**src/rtl/mem_ctrl_pkg.sv**
```systemverilog
// mem_ctrl_pkg: state encoding and shared constants for sram_mem_controller.
// Contents: state_t (controller states), DEFAULT_BASE_ADDR (CPU byte address
// of SRAM halfword 0), HW_LO/HW_HI (halfword select bit of sram_addr).
package mem_ctrl_pkg;

    typedef enum logic [2:0] {
        IDLE  = 3'd0,
        RD_LO = 3'd1,
        RD_HI = 3'd2,
        WR_LO = 3'd3,
        WR_HI = 3'd4,
        DONE  = 3'd5
    } state_t;

    localparam logic [31:0] DEFAULT_BASE_ADDR = 32'd1024;
    localparam logic        HW_LO             = 1'b0;
    localparam logic        HW_HI             = 1'b1;

endpackage

```
**src/rtl/sram_wait_counter.sv**
```systemverilog
// sram_wait_counter: times one SRAM halfword phase of WAIT_CYCLES+1 cycles.
// Ports: clk, rst (async, active-high); load restarts the count at 0;
// en advances it; last is high while the count equals WAIT_CYCLES.
module sram_wait_counter
    import mem_ctrl_pkg::*;
#(
    parameter int WAIT_CYCLES = 2
) (
    input  logic clk,
    input  logic rst,
    input  logic load,
    input  logic en,
    output logic last
);

    logic [3:0] count_q, count_d;

    assign count_d = load ? 4'd0 : en ? count_q + 4'd1 : count_q;
    assign last    = count_q == 4'(WAIT_CYCLES);

    always_ff @(posedge clk or posedge rst) begin
        if (rst) count_q <= 4'd0;
        else     count_q <= count_d;
    end

endmodule

```
**src/rtl/sram_mem_controller.sv**
```systemverilog
// sram_mem_controller: services 32-bit MEM-stage loads/stores over a 16-bit
// SRAM as two halfword phases, holding ready low while an access runs.
// Ports: clk, rst (async, active-high); MEM_R_EN/MEM_W_EN level requests;
// addr/wdata request operands; rdata load result; ready pipeline advance;
// sram_addr/sram_dq_out/sram_dq_in/sram_dq_oe/sram_we_n SRAM pins.
// Option: define SRAM_LAST_READ_BUF_EN for a one-entry last-read buffer.
module sram_mem_controller
    import mem_ctrl_pkg::*;
#(
    parameter logic [31:0] BASE_ADDR   = DEFAULT_BASE_ADDR,
    parameter int          SRAM_AW     = 18,
    parameter int          WAIT_CYCLES = 2
) (
    input  logic               clk,
    input  logic               rst,
    input  logic               MEM_R_EN,
    input  logic               MEM_W_EN,
    input  logic [31:0]        addr,
    input  logic [31:0]        wdata,
    output logic [31:0]        rdata,
    output logic               ready,
    output logic [SRAM_AW-1:0] sram_addr,
    output logic [15:0]        sram_dq_out,
    input  logic [15:0]        sram_dq_in,
    output logic               sram_dq_oe,
    output logic               sram_we_n
);

    localparam int WW = SRAM_AW - 1;

    state_t             state_q, state_d;
    logic [31:0]        rdata_q, rdata_d;
    logic [SRAM_AW-1:0] sram_addr_q, sram_addr_d;
    logic [15:0]        dq_out_q, dq_out_d, wdata_hi_q, wdata_hi_d;
    logic               oe_q, oe_d, we_n_q, we_n_d;
    logic [WW-1:0]      word;
    logic               phase, last;

    // Word index wraps modulo the SRAM size, so addresses below BASE_ADDR alias.
    assign word  = WW'((addr - BASE_ADDR) >> 2);
    assign phase = state_q inside {RD_LO, RD_HI, WR_LO, WR_HI};

    // Counter restarts whenever a phase is entered and only counts inside phases.
    sram_wait_counter #(.WAIT_CYCLES(WAIT_CYCLES)) u_wait (
        .clk  (clk),
        .rst  (rst),
        .load (!phase || last),
        .en   (phase),
        .last (last)
    );

`ifdef SRAM_LAST_READ_BUF_EN
    logic          buf_valid_q, buf_valid_d, fill_q, fill_d, hit;
    logic [WW-1:0] buf_word_q, buf_word_d;
    logic [31:0]   buf_data_q, buf_data_d;

    assign hit = buf_valid_q && buf_word_q == word;

    always_ff @(posedge clk or posedge rst) begin
        if (rst) begin
            buf_valid_q <= 1'b0;
            fill_q      <= 1'b0;
            buf_word_q  <= '0;
            buf_data_q  <= '0;
        end else begin
            buf_valid_q <= buf_valid_d;
            fill_q      <= fill_d;
            buf_word_q  <= buf_word_d;
            buf_data_q  <= buf_data_d;
        end
    end
`endif

    always_comb begin
        state_d     = state_q;
        rdata_d     = rdata_q;
        sram_addr_d = sram_addr_q;
        dq_out_d    = dq_out_q;
        wdata_hi_d  = wdata_hi_q;
        oe_d        = oe_q;
        we_n_d      = we_n_q;
`ifdef SRAM_LAST_READ_BUF_EN
        buf_valid_d = buf_valid_q;
        buf_word_d  = buf_word_q;
        buf_data_d  = buf_data_q;
        fill_d      = fill_q;
`endif
        case (state_q)
            IDLE: begin
`ifdef SRAM_LAST_READ_BUF_EN
                fill_d = MEM_R_EN && !MEM_W_EN && !hit;
                if (MEM_W_EN && hit) buf_data_d = wdata;
`endif
                if (MEM_W_EN) begin
                    state_d     = WR_LO;
                    sram_addr_d = {word, HW_LO};
                    dq_out_d    = wdata[15:0];
                    wdata_hi_d  = wdata[31:16];
                    oe_d        = 1'b1;
                    we_n_d      = 1'b0;
                end
`ifdef SRAM_LAST_READ_BUF_EN
                else if (MEM_R_EN && hit) begin
                    state_d = DONE;
                    rdata_d = buf_data_q;
                end
`endif
                else if (MEM_R_EN) begin
                    state_d     = RD_LO;
                    sram_addr_d = {word, HW_LO};
                end
            end
            RD_LO: if (last) begin
                rdata_d[15:0] = sram_dq_in;
                state_d       = RD_HI;
                sram_addr_d   = {sram_addr_q[SRAM_AW-1:1], HW_HI};
            end
            RD_HI: if (last) begin
                rdata_d[31:16] = sram_dq_in;
                state_d        = DONE;
            end
            WR_LO: if (last) begin
                state_d     = WR_HI;
                sram_addr_d = {sram_addr_q[SRAM_AW-1:1], HW_HI};
                dq_out_d    = wdata_hi_q;
            end
            WR_HI: if (last) begin
                state_d = DONE;
                oe_d    = 1'b0;
                we_n_d  = 1'b1;
            end
            DONE: begin
                state_d = IDLE;
`ifdef SRAM_LAST_READ_BUF_EN
                // sram_addr still holds the HI halfword of the word just read.
                if (fill_q) begin
                    buf_valid_d = 1'b1;
                    buf_word_d  = sram_addr_q[SRAM_AW-1:1];
                    buf_data_d  = rdata_q;
                end
`endif
            end
            default: state_d = IDLE;
        endcase
    end

    always_ff @(posedge clk or posedge rst) begin
        if (rst) begin
            state_q     <= IDLE;
            rdata_q     <= '0;
            sram_addr_q <= '0;
            dq_out_q    <= '0;
            wdata_hi_q  <= '0;
            oe_q        <= 1'b0;
            we_n_q      <= 1'b1;
        end else begin
            state_q     <= state_d;
            rdata_q     <= rdata_d;
            sram_addr_q <= sram_addr_d;
            dq_out_q    <= dq_out_d;
            wdata_hi_q  <= wdata_hi_d;
            oe_q        <= oe_d;
            we_n_q      <= we_n_d;
        end
    end

    assign ready       = (state_q == IDLE && !MEM_R_EN && !MEM_W_EN) || state_q == DONE;
    assign rdata       = rdata_q;
    assign sram_addr   = sram_addr_q;
    assign sram_dq_out = dq_out_q;
    assign sram_dq_oe  = oe_q;
    assign sram_we_n   = we_n_q;

endmodule

```
**config.mk**
```make
export PLATFORM = ihp-sg13g2
export DESIGN_NAME = sram_mem_controller
export DESIGN_NICKNAME = d
export VERILOG_FILES = /design/src/rtl/mem_ctrl_pkg.sv /design/src/rtl/sram_wait_counter.sv /design/src/rtl/sram_mem_controller.sv
export SDC_FILE = /design/constraint.sdc
export NUM_CORES = 1
export LEC_CHECK = 0
export BUFFER_PORTS_ARGS = -buffer_cell sg13g2_buf_2
export CORE_MARGIN = 25
export CORE_UTILIZATION = 50
export DETAILED_ROUTE_END_ITERATION = 8
export PLACE_DENSITY_LB_ADDON = 0.08
export SYNTH_ARGS = -nofsm -noshare
export SYNTH_HDL_FRONTEND = slang
export SYNTH_HIERARCHICAL = 1
export SYNTH_SLANG_ARGS = --single-unit
```
**constraint.sdc**
```tcl
create_clock -name clk -period 2.33 [get_ports clk]
set_input_delay 0.1165 -clock clk [delete_from_list [all_inputs] [get_ports clk]]
set_output_delay 0.1165 -clock clk [all_outputs]
set_load 0.1 [all_outputs]
```
==> results of run 1 <==
area by class of cell:
cell class / instances / area share, %
sequential: 91 / 46.7
multi-input combinational: 172 / 25.4
timing repair buffer: 214 / 23.1
clock buffer: 17 / 4.11
inverter: 8 / 0.456
clock inverter: 5 / 0.285
final timing paths:
check | start | endpoint | slack [ps] | cells after the start
worst max-delay path | u_wait/count_q[1]$_DFFE_PP0P_ | rdata[31]$_DFFE_PP0P_ | 760 | 6
worst min-delay path | addr[15] | sram_addr[14]$_DFFE_PP0P_ | 9 | 3
worst max register to register | u_wait/count_q[1]$_DFFE_PP0P_ | rdata[31]$_DFFE_PP0P_ | 760 | 6
worst min register to register | sram_addr[15]$_DFFE_PP0P_ | sram_addr[15]$_DFFE_PP0P_ | 290 | 2
max in group asynchronous | rst | rdata[15]$_DFFE_PP0P_ | 1520 | 5
min in group asynchronous | rst | u_wait/count_q[1]$_DFFE_PP0P_ | 60 | 2
per-layer routing:
layer / track usage (%) / routed length (um)
Metal2: 18.4 / 8550
Metal3: 11.1 / 6450
Metal4: 0 / 114
Metal5: 0 / 0
registers in the layout, summed over array words and instances (netlist names):
register and flops:
rdata 32, sram_addr 18, sram_dq_oe 1, sram_dq_out 16, sram_we_n 1, state_q 3, u_wait/count_q 4, wdata_hi_q 16
kinds of logic (layout without fill, tap and decap cells):
| kind of cell | Yosys count | count (layout) | synth area share [%] |
|---|---|---|---|
| flops | 91 | 91 | 62.9 |
| buf+inv | 19 | 244 | 3.02 |
| xor+xnor | 12 | 12 | 2.46 |
| compound gates | 24 | 24 | 3.20 |
| simple gates | 48 | 48 | 5.91 |
| mux | 88 | 88 | 22.5 |
where the power goes:
group / switching [uW] / internal (uW)
combinational: 2600 / 1030
clock: 380 / 524
sequential: 261 / 3160
total: 3240 / 4720
metrics by stage:
stage          instances  hold WS (ps)  instance area [sq um]  power (uW)  setup WS, ps
3_3_place_gp         441           272                   8400        7000           827
4_1_cts              505          3.88                   9510        8020           775
6_report             507          8.91                   9540        7960           762
2_1_floorplan        282           198                   7090        6350           501
5_1_grt              507          2.52                   9540        8280           625
3_5_place_dp         441           276                   8400        7060           776
placed cells by master, fill, tap and decap left out, types with 2 or more instances in the layout:
cell type,instances
nor2_2,2
xnor2_1,6
o21ai_1,15
xor2_1,6
nor2_1,8
buf_8,16
buf_2,137
dlygate4sd3_1,44
inv_1,13
a22oi_1,2
dfrbpq_1,91
a21oi_1,6
mux2_1,87
nand2_2,3
nor2b_1,3
nand2_1,19
nor3_1,3
buf_1,33
nand3_1,3
worst max-delay path: cells and delay by family, from the launching register on:
kind	cells	cell delay, ps
buffers and inverters	3	510
muxes	1	170
DFF	1	200
and+or+nand+nor	2	560
==> results.cfg, run 1 <==
[routing]
dr_total_vias = 2819
via_per_inst = 5.56
dr.pass1.iters = 4
wl_per_cell_um = 29.8
drc = 0
detail-route-antenna-nets = 0
drt_iter0_drc = 107
routed_wl_um = 15100

[clock_tree]
clockRootBuffer = buf_4
cts.sinks = 91
htreeDepth = 4
cts_tree = done
clk_path_buf_depth = 2
cts_buffers = 17
cts_resized = 0
clk_latency_ps = 340
clkTransAtPathRegs_ps = 40
holdBufCountCts = 42
post-cts-setup-buffers = 0

[global_route]
grt_max_degree = 17
antenna_found_initial = 0
grt_pass1_vias = 3116
grt_pass1_wl_um = 22500
grt_overflow = 0
track_usage_pct = 7.16

[critical_path]
crit_fanout = 8
critical_path_class = register to register
crit_path_start_kind = register
worst_path_most_repeated_cell = buf_1
crit_slowest_cell = nand3_1
path_cells = inv_1 -> nor4_1 -> buf_1 -> nand3_1 -> buf_1 -> mux2_1
slowest_delay_ps = 420
cp-end-kind = register
cp.arrival_ps = 1780
required_ps = 2550

[finish]
nNetsFinal = 588
multi_input_area_sq_um = 2420
antenna_cells = 0
fillers = 617
drive_gt1_share_pct = 32.1
areaGrowthSynthToFinish_pct = 34.5
regArea_sq_um = 4460
final_core_util_pct = 68.7

[yosys]
syn_area_per_cell_sq_um = 25.1
syn_area_sq_um = 7090
syn_inst = 282
synth.top_cells.by_count = dfrbpq_1, mux2_1, nand2_1
synth.distinct_cells = 27
synth_flop_cell = dfrbpq_1
ys_seq_area_share_pct = 62.9
synth_area_leaders = dfrbpq_1, mux2_1, nand2_1
synth.largest_area_cell = dfrbpq_1
syn-num-nets = 366
synth_top_area_share_pct = 62.9
yosys_warnings = 4
yosysMostFrequentCell = dfrbpq_1
synth_seq_cells = 91

[floorplan]
dieArea_sq_um = 28600
core-area_sq_um = 13900
io_pins = 153
start_util_pct = 51.0
die_h_um = 169
die_width_um = 169
nWellTaps = 0
num_rows = 31

[pwr]
leakagePower_uw = 0.353
vdd_ir_drop_max_mv = 10.1
p_per_area_nw_per_um2 = 834

[sta]
fin_setup_tns_ps = 0
finalClockSkew_ps = 8.00
rsz0062_at_grt = false
post-route-period-util_pct = 67.3
tightest_slew_ps = 443
max-slew-margin-rel_pct = 82.3
drv_fanout = 1
period_needed_ps = 1570
finalSetupViolCount = 0
slew_violations = 0
fmax_mhz = 638
hold_viol_final = 0

[placed_design]
numPortBuffers = 137
place.gp.congestion = 0.539
dpl.hpwl_um = 11800

[run_status]
violations = max-fanout violations
status = finished, violations left

[min_path]
hp-class = primary input to register

[run]
drv_cap = 0
No activity file was read; power rests on OpenSTA's default activity.
==> run 2: changes to the inputs <==
--- a/config.mk
+++ b/config.mk
@@ -5,6 +5,7 @@
 export SDC_FILE = /design/constraint.sdc
 export NUM_CORES = 1
 export LEC_CHECK = 0
+export ABC_AREA = 1
 export BUFFER_PORTS_ARGS = -buffer_cell sg13g2_buf_2
 export CORE_MARGIN = 25
 export CORE_UTILIZATION = 50
==> constraint.sdc (replaced) <==
create_clock -name clk -period 1.5 [get_ports clk]
set_input_delay 0.075 -clock clk [delete_from_list [all_inputs] [get_ports clk]]
set_output_delay 0.075 -clock clk [all_outputs]
set_load 0.1 [all_outputs]
==> results.cfg, run 2 <==
[global_route]
grt_use_metal4_pct = 0.0941
use_metal2_pct = 19.9
use_metal3_pct = 12.1
grt_pass1_vias = 3689
grt_max_degree = 17
busiest_layer = Metal2
track_usage_pct = 7.82
antenna_found_initial = 0
grt_pass1_wl_um = 25000
grt_overflow = 0

[clock_tree]
cts_buffers = 17
clk_latency_ps = 340
post-cts-setup-buffers = 0
htreeDepth = 4
clkTransAtPathRegs_ps = 40
holdBufCountCts = 65
cts.sinks = 91
cts_resized = 0
clk_path_buf_depth = 2
clockRootBuffer = buf_4
cts_tree = done

[sta]
finalClockSkew_ps = 2.86
max-slew-margin-rel_pct = 90.0
finalSetupViolCount = 0
tightest_slew_ps = 251
hold_viol_final = 0
post-route-period-util_pct = 88.9
period_needed_ps = 1330
fin_setup_tns_ps = 0
holdWs_ps = 30.7
fmax_mhz = 750
rsz0062_at_grt = false
drv_fanout = 1
slew_violations = 0

[yosys]
synth_area_leaders = dfrbpq_1, o21ai_1, nand2_1
synth_seq_cells = 91
syn_area_per_cell_sq_um = 17.2
synth.top_cells.by_count = dfrbpq_1, nand2_1, o21ai_1
yosys_warnings = 4
yosysMostFrequentCell = dfrbpq_1
syn-num-nets = 502
ys_seq_area_share_pct = 62.1
synth.distinct_cells = 28
syn_area_sq_um = 7180
synth_top_area_share_pct = 62.1
synth_flop_cell = dfrbpq_1
syn_inst = 418
synth.largest_area_cell = dfrbpq_1

[routing]
via_per_inst = 5.33
wl_per_cell_um = 24.5
dr.pass1.iters = 4
detail-route-antenna-nets = 0
drc = 0
drt_iter0_drc = 226
dr_total_vias = 3589
routed_wl_um = 16500

[floorplan]
start_util_pct = 51.5
die_width_um = 170
io_pins = 153
dieArea_sq_um = 28800
die_h_um = 170
num_rows = 31
core-area_sq_um = 13900
nWellTaps = 0

[min_path]
hp-class = primary input to register

[pwr]
seqPwrFrac_pct = 43.2
p_sw_share_pct = 43.2
clkPwrFrac_pct = 11.7
switchingPower_uw = 5220
combPwrFrac_pct = 45.1
power_uw = 12100
vdd_ir_drop_max_mv = 16.3
p_per_area_nw_per_um2 = 1200
power.internal_uw = 6860
leakagePower_uw = 0.331

[critical_path]
cp-end-kind = register
crit_slowest_cell = dfrbpq_1
critical_path_class = register to register
crit_path_start_kind = register
cp_top_family = buffers and inverters
required_ps = 1710
cp_num_buf_inv = 3
crit_fanout = 8
slowest_delay_ps = 230
path_cells = nor2_2 -> nand2_2 -> nor2_2 -> inv_1 -> o21ai_1 -> buf_1 -> buf_1 -> nor2_1 -> a21oi_1
cp.arrival_ps = 1550

[placed_design]
numPortBuffers = 137
placed_cell_area_sq_um = 8610
dpl.hpwl_um = 12600
place.gp.congestion = 0.560
dp.cells = 586

[run_status]
violations = max-fanout violations
status = finished, violations left

[finish]
nNetsFinal = 754
layout_common_cells = buf_2, dfrbpq_1, dlygate4sd3_1
finalInstanceArea_sq_um = 10100
stdcell_count = 673
largest_register_ffs = 32
areaGrowthSynthToFinish_pct = 40.5
drive_gt1_share_pct = 25.6
layout_commonest_cell = buf_2
antenna_cells = 0

[run]
drv_cap = 0
## run 2: worst min-delay path: stages
cell and delay [ps]:
buf_2 60, inv_1 50, a21oi_1 40, nor2b_1 60
a21oi_1 60
## run 2: through the flow
stage | util, % | worst slack (ps)
finish | 72.3 | 166
global route | 72.3 | 36.5
CTS | 72.3 | 178
detailed placement | 61.7 | 190
global placement | 61.7 | 240
floorplan | - | 303
## run 2: area by class of cell
type | instances | area (sq um)
fill | 596 | 3860
sequential | 91 | 4460
multi-input combinational | 251 | 2220
timing repair buffer | 252 | 2670
inverter | 57 | 319
clock buffer | 17 | 392
clock inverter | 5 | 27.2
## run 2: path summary, 6_finish.rpt
| check | start | end | slack [ps] | cells after the start |
|---|---|---|---|---|
| worst max-delay path | state_q[2]$_DFFE_PP0P_ | sram_dq_out[3]$_DFFE_PP0P_ | 170 | 9 |
| worst min-delay path | addr[13] | sram_addr[12]$_DFFE_PP0P_ | 30 | 5 |
| worst max register to register | state_q[2]$_DFFE_PP0P_ | sram_dq_out[3]$_DFFE_PP0P_ | 170 | 9 |
| worst min register to register | sram_addr[13]$_DFFE_PP0P_ | sram_addr[13]$_DFFE_PP0P_ | 290 | 2 |
| max in group asynchronous | rst | sram_addr[7]$_DFFE_PP0P_ | 610 | 5 |
| min in group asynchronous | rst | state_q[0]$_DFFE_PP0P_ | 370 | 3 |
## run 2: metal layers
layer,routed length (um),part of all wire [%]
Metal3,7210,44
Metal4,258,1.6
Metal5,0,0
Metal2,9040,55
## run 2: cells by family (layout without fill, tap and decap cells)
group / count (synthesis) / in the layout / share of synthesized area, %
and+or+nand+nor: 135 / 135 / 14.9
muxes: 8 / 8 / 2.02
DFF: 91 / 91 / 62.1
xor gates and xnor gates: 4 / 4 / 0.809
AOI/OAI and AO/OA: 104 / 104 / 13.2
buffers and inverters: 76 / 331 / 6.95
## run 2: power groups by stage
stage | clock network (uW) | logic, uW | registers (uW)
2_1_floorplan | 0 | 1240 | 8160
3_3_place_gp | 0 | 5300 | 5210
3_5_place_dp | 0 | 5370 | 5230
4_1_cts | 1440 | 5470 | 5210
5_1_grt | 1530 | 5750 | 5300
6_report | 1410 | 5450 | 5210
==> run 3: changes to the inputs <==
--- a/config.mk
+++ b/config.mk
@@ -5,7 +5,6 @@
 export SDC_FILE = /design/constraint.sdc
 export NUM_CORES = 1
 export LEC_CHECK = 0
-export ABC_AREA = 1
 export BUFFER_PORTS_ARGS = -buffer_cell sg13g2_buf_2
 export CORE_MARGIN = 25
 export CORE_UTILIZATION = 50
==> results.cfg, run 3 (same netlist as run 1, synthesis figures left out) <==
[run_status]
status = finished, violations left
violations = max-fanout violations

[routing]
via_per_inst = 5.28
detail-route-antenna-nets = 0
dr_total_vias = 2755
wl_per_cell_um = 28.1
dr.pass1.iters = 4
drc = 0
routed_wl_um = 14700
drt_iter0_drc = 105

[placed_design]
dpl.hpwl_um = 11300
place.gp.congestion = 0.541
dp.cells = 446
placed_cell_area_sq_um = 8480
dpl_worst_slack_ps = 148
numPortBuffers = 137

[finish]
layout_commonest_cell = buf_2
largest_register_ffs = 32
finalInstanceArea_sq_um = 9790
antenna_cells = 0
stdcell_count = 522
final_core_util_pct = 70.5
nNetsFinal = 603
drive_gt1_share_pct = 32.4
areaGrowthSynthToFinish_pct = 38.1
layout_common_cells = buf_2, dfrbpq_1, mux2_1
fillers = 610

[min_path]
min-delay-start = addr[11]
hp-class = primary input to register

[critical_path]
cp-end-kind = register
path_cells = inv_1 -> nor4_2 -> nand3_1 -> a21oi_2 -> buf_8 -> mux2_1
cp-startpoint = u_wait/count_q[1]$_DFFE_PP0P_
required_ps = 1710
cp.arrival_ps = 1480
slowest_delay_ps = 210
crit_slowest_cell = nor4_2
crit_fanout = 7
crit_path_start_kind = register
r2r-start = u_wait/count_q[1]$_DFFE_PP0P_
critical_path_class = register to register

[pwr]
vdd_ir_drop_max_mv = 16.5
p_sw_share_pct = 40.5
seqPwrFrac_pct = 42.9
combPwrFrac_pct = 45.9
power.internal_uw = 7380
clkPwrFrac_pct = 11.2
p_per_area_nw_per_um2 = 1270
switchingPower_uw = 5030
leakagePower_uw = 0.342

[clock_tree]
clk_path_buf_depth = 2
cts.sinks = 91
cts_tree = done
cts_buffers = 17
htreeDepth = 4
post-cts-setup-buffers = 0
clockRootBuffer = buf_4
clk_latency_ps = 330
clkTransAtPathRegs_ps = 30

[global_route]
use_metal2_pct = 17.8
grt_use_metal4_pct = 0
antenna_found_initial = 0
grt_pass1_vias = 3096
grt_max_degree = 17
use_metal3_pct = 10.9
busiest_layer = Metal2
track_usage_pct = 7.00
grt_overflow = 0
grt_pass1_wl_um = 21900

[sta]
period_needed_ps = 1270
finalSetupViolCount = 0
rsz0062_at_grt = false
finalClockSkew_ps = 2.16
tightest_slew_ps = 246
max-slew-margin-rel_pct = 90.2
slew_violations = 0
fmax_mhz = 790
post-route-period-util_pct = 84.4
fin_setup_tns_ps = 0
fin_ws_ps = 234
hold_viol_final = 0
drv_fanout = 1

[floorplan]
io_pins = 153
dieArea_sq_um = 28600
die_width_um = 169
start_util_pct = 51.0
core-area_sq_um = 13900
nWellTaps = 0
num_rows = 31
die_h_um = 169

[run]
drv_cap = 0
-- run 3: path summary, 6_finish.rpt --
kind	to	slack [ps]	depth (start not counted)
max in group asynchronous	sram_dq_out[9]$_DFFE_PP0P_	610	5
worst max register to register	sram_dq_out[3]$_DFFE_PP0P_	230	6
min in group asynchronous	state_q[0]$_DFFE_PP0P_	370	3
worst max-delay path	sram_dq_out[3]$_DFFE_PP0P_	230	6
worst min register to register	sram_addr[16]$_DFFE_PP0P_	280	2
worst min-delay path	sram_addr[10]$_DFFE_PP0P_	20	3
-- run 3: cell type report --
class	instances	area, sq um	area share, %
clock buffer	17	392	4.00
timing repair buffer	229	2440	24.9
clock inverter	5	27.2	0.278
inverter	8	45.4	0.463
multi-input combinational	172	2430	24.8
sequential	91	4460	45.5
-- run 3: through the flow --
stage | power [uW] | hold WS, ps
4_1_cts | 12500 | 1.03
3_5_place_dp | 11000 | 270
2_1_floorplan | 9850 | 157
6_report | 12400 | 19.8
5_1_grt | 12900 | 0.0471
3_3_place_gp | 10900 | 265
-- run 3: repair_timing --
item                       CTS  global route
gates resized for setup      0             1
hold endpoints to repair    68             5
setup endpoints to repair    0            21
hold buffers                49             5
-- run 3: metal layers --
layer / wire [um] / vias to the layer above
Metal1: - / 1537
Metal3: 6270 / 8
Metal2: 8400 / 1210
Metal4: 20 / 0
Metal5: 0 / -
-- run 3: critical path: cells and delay by family, from the launching register on --
kind	cells	cell delay, ps
flip-flops	1	200
AND/OR/NAND/NOR	2	370
AO/OA/AOI/OAI	1	200
buffers and inverters	2	210
multiplexers	1	170
-- run 3: power by group through the flow --
stage               sequential [uW]  combinational (uW)  clock, uW
finish                         5330                5700       1390
global route                   5430                5960       1520
detailed placement             5360                5640          0
global placement               5330                5590          0
CTS                            5330                5730       1430
floorplan                      8250                1600          0
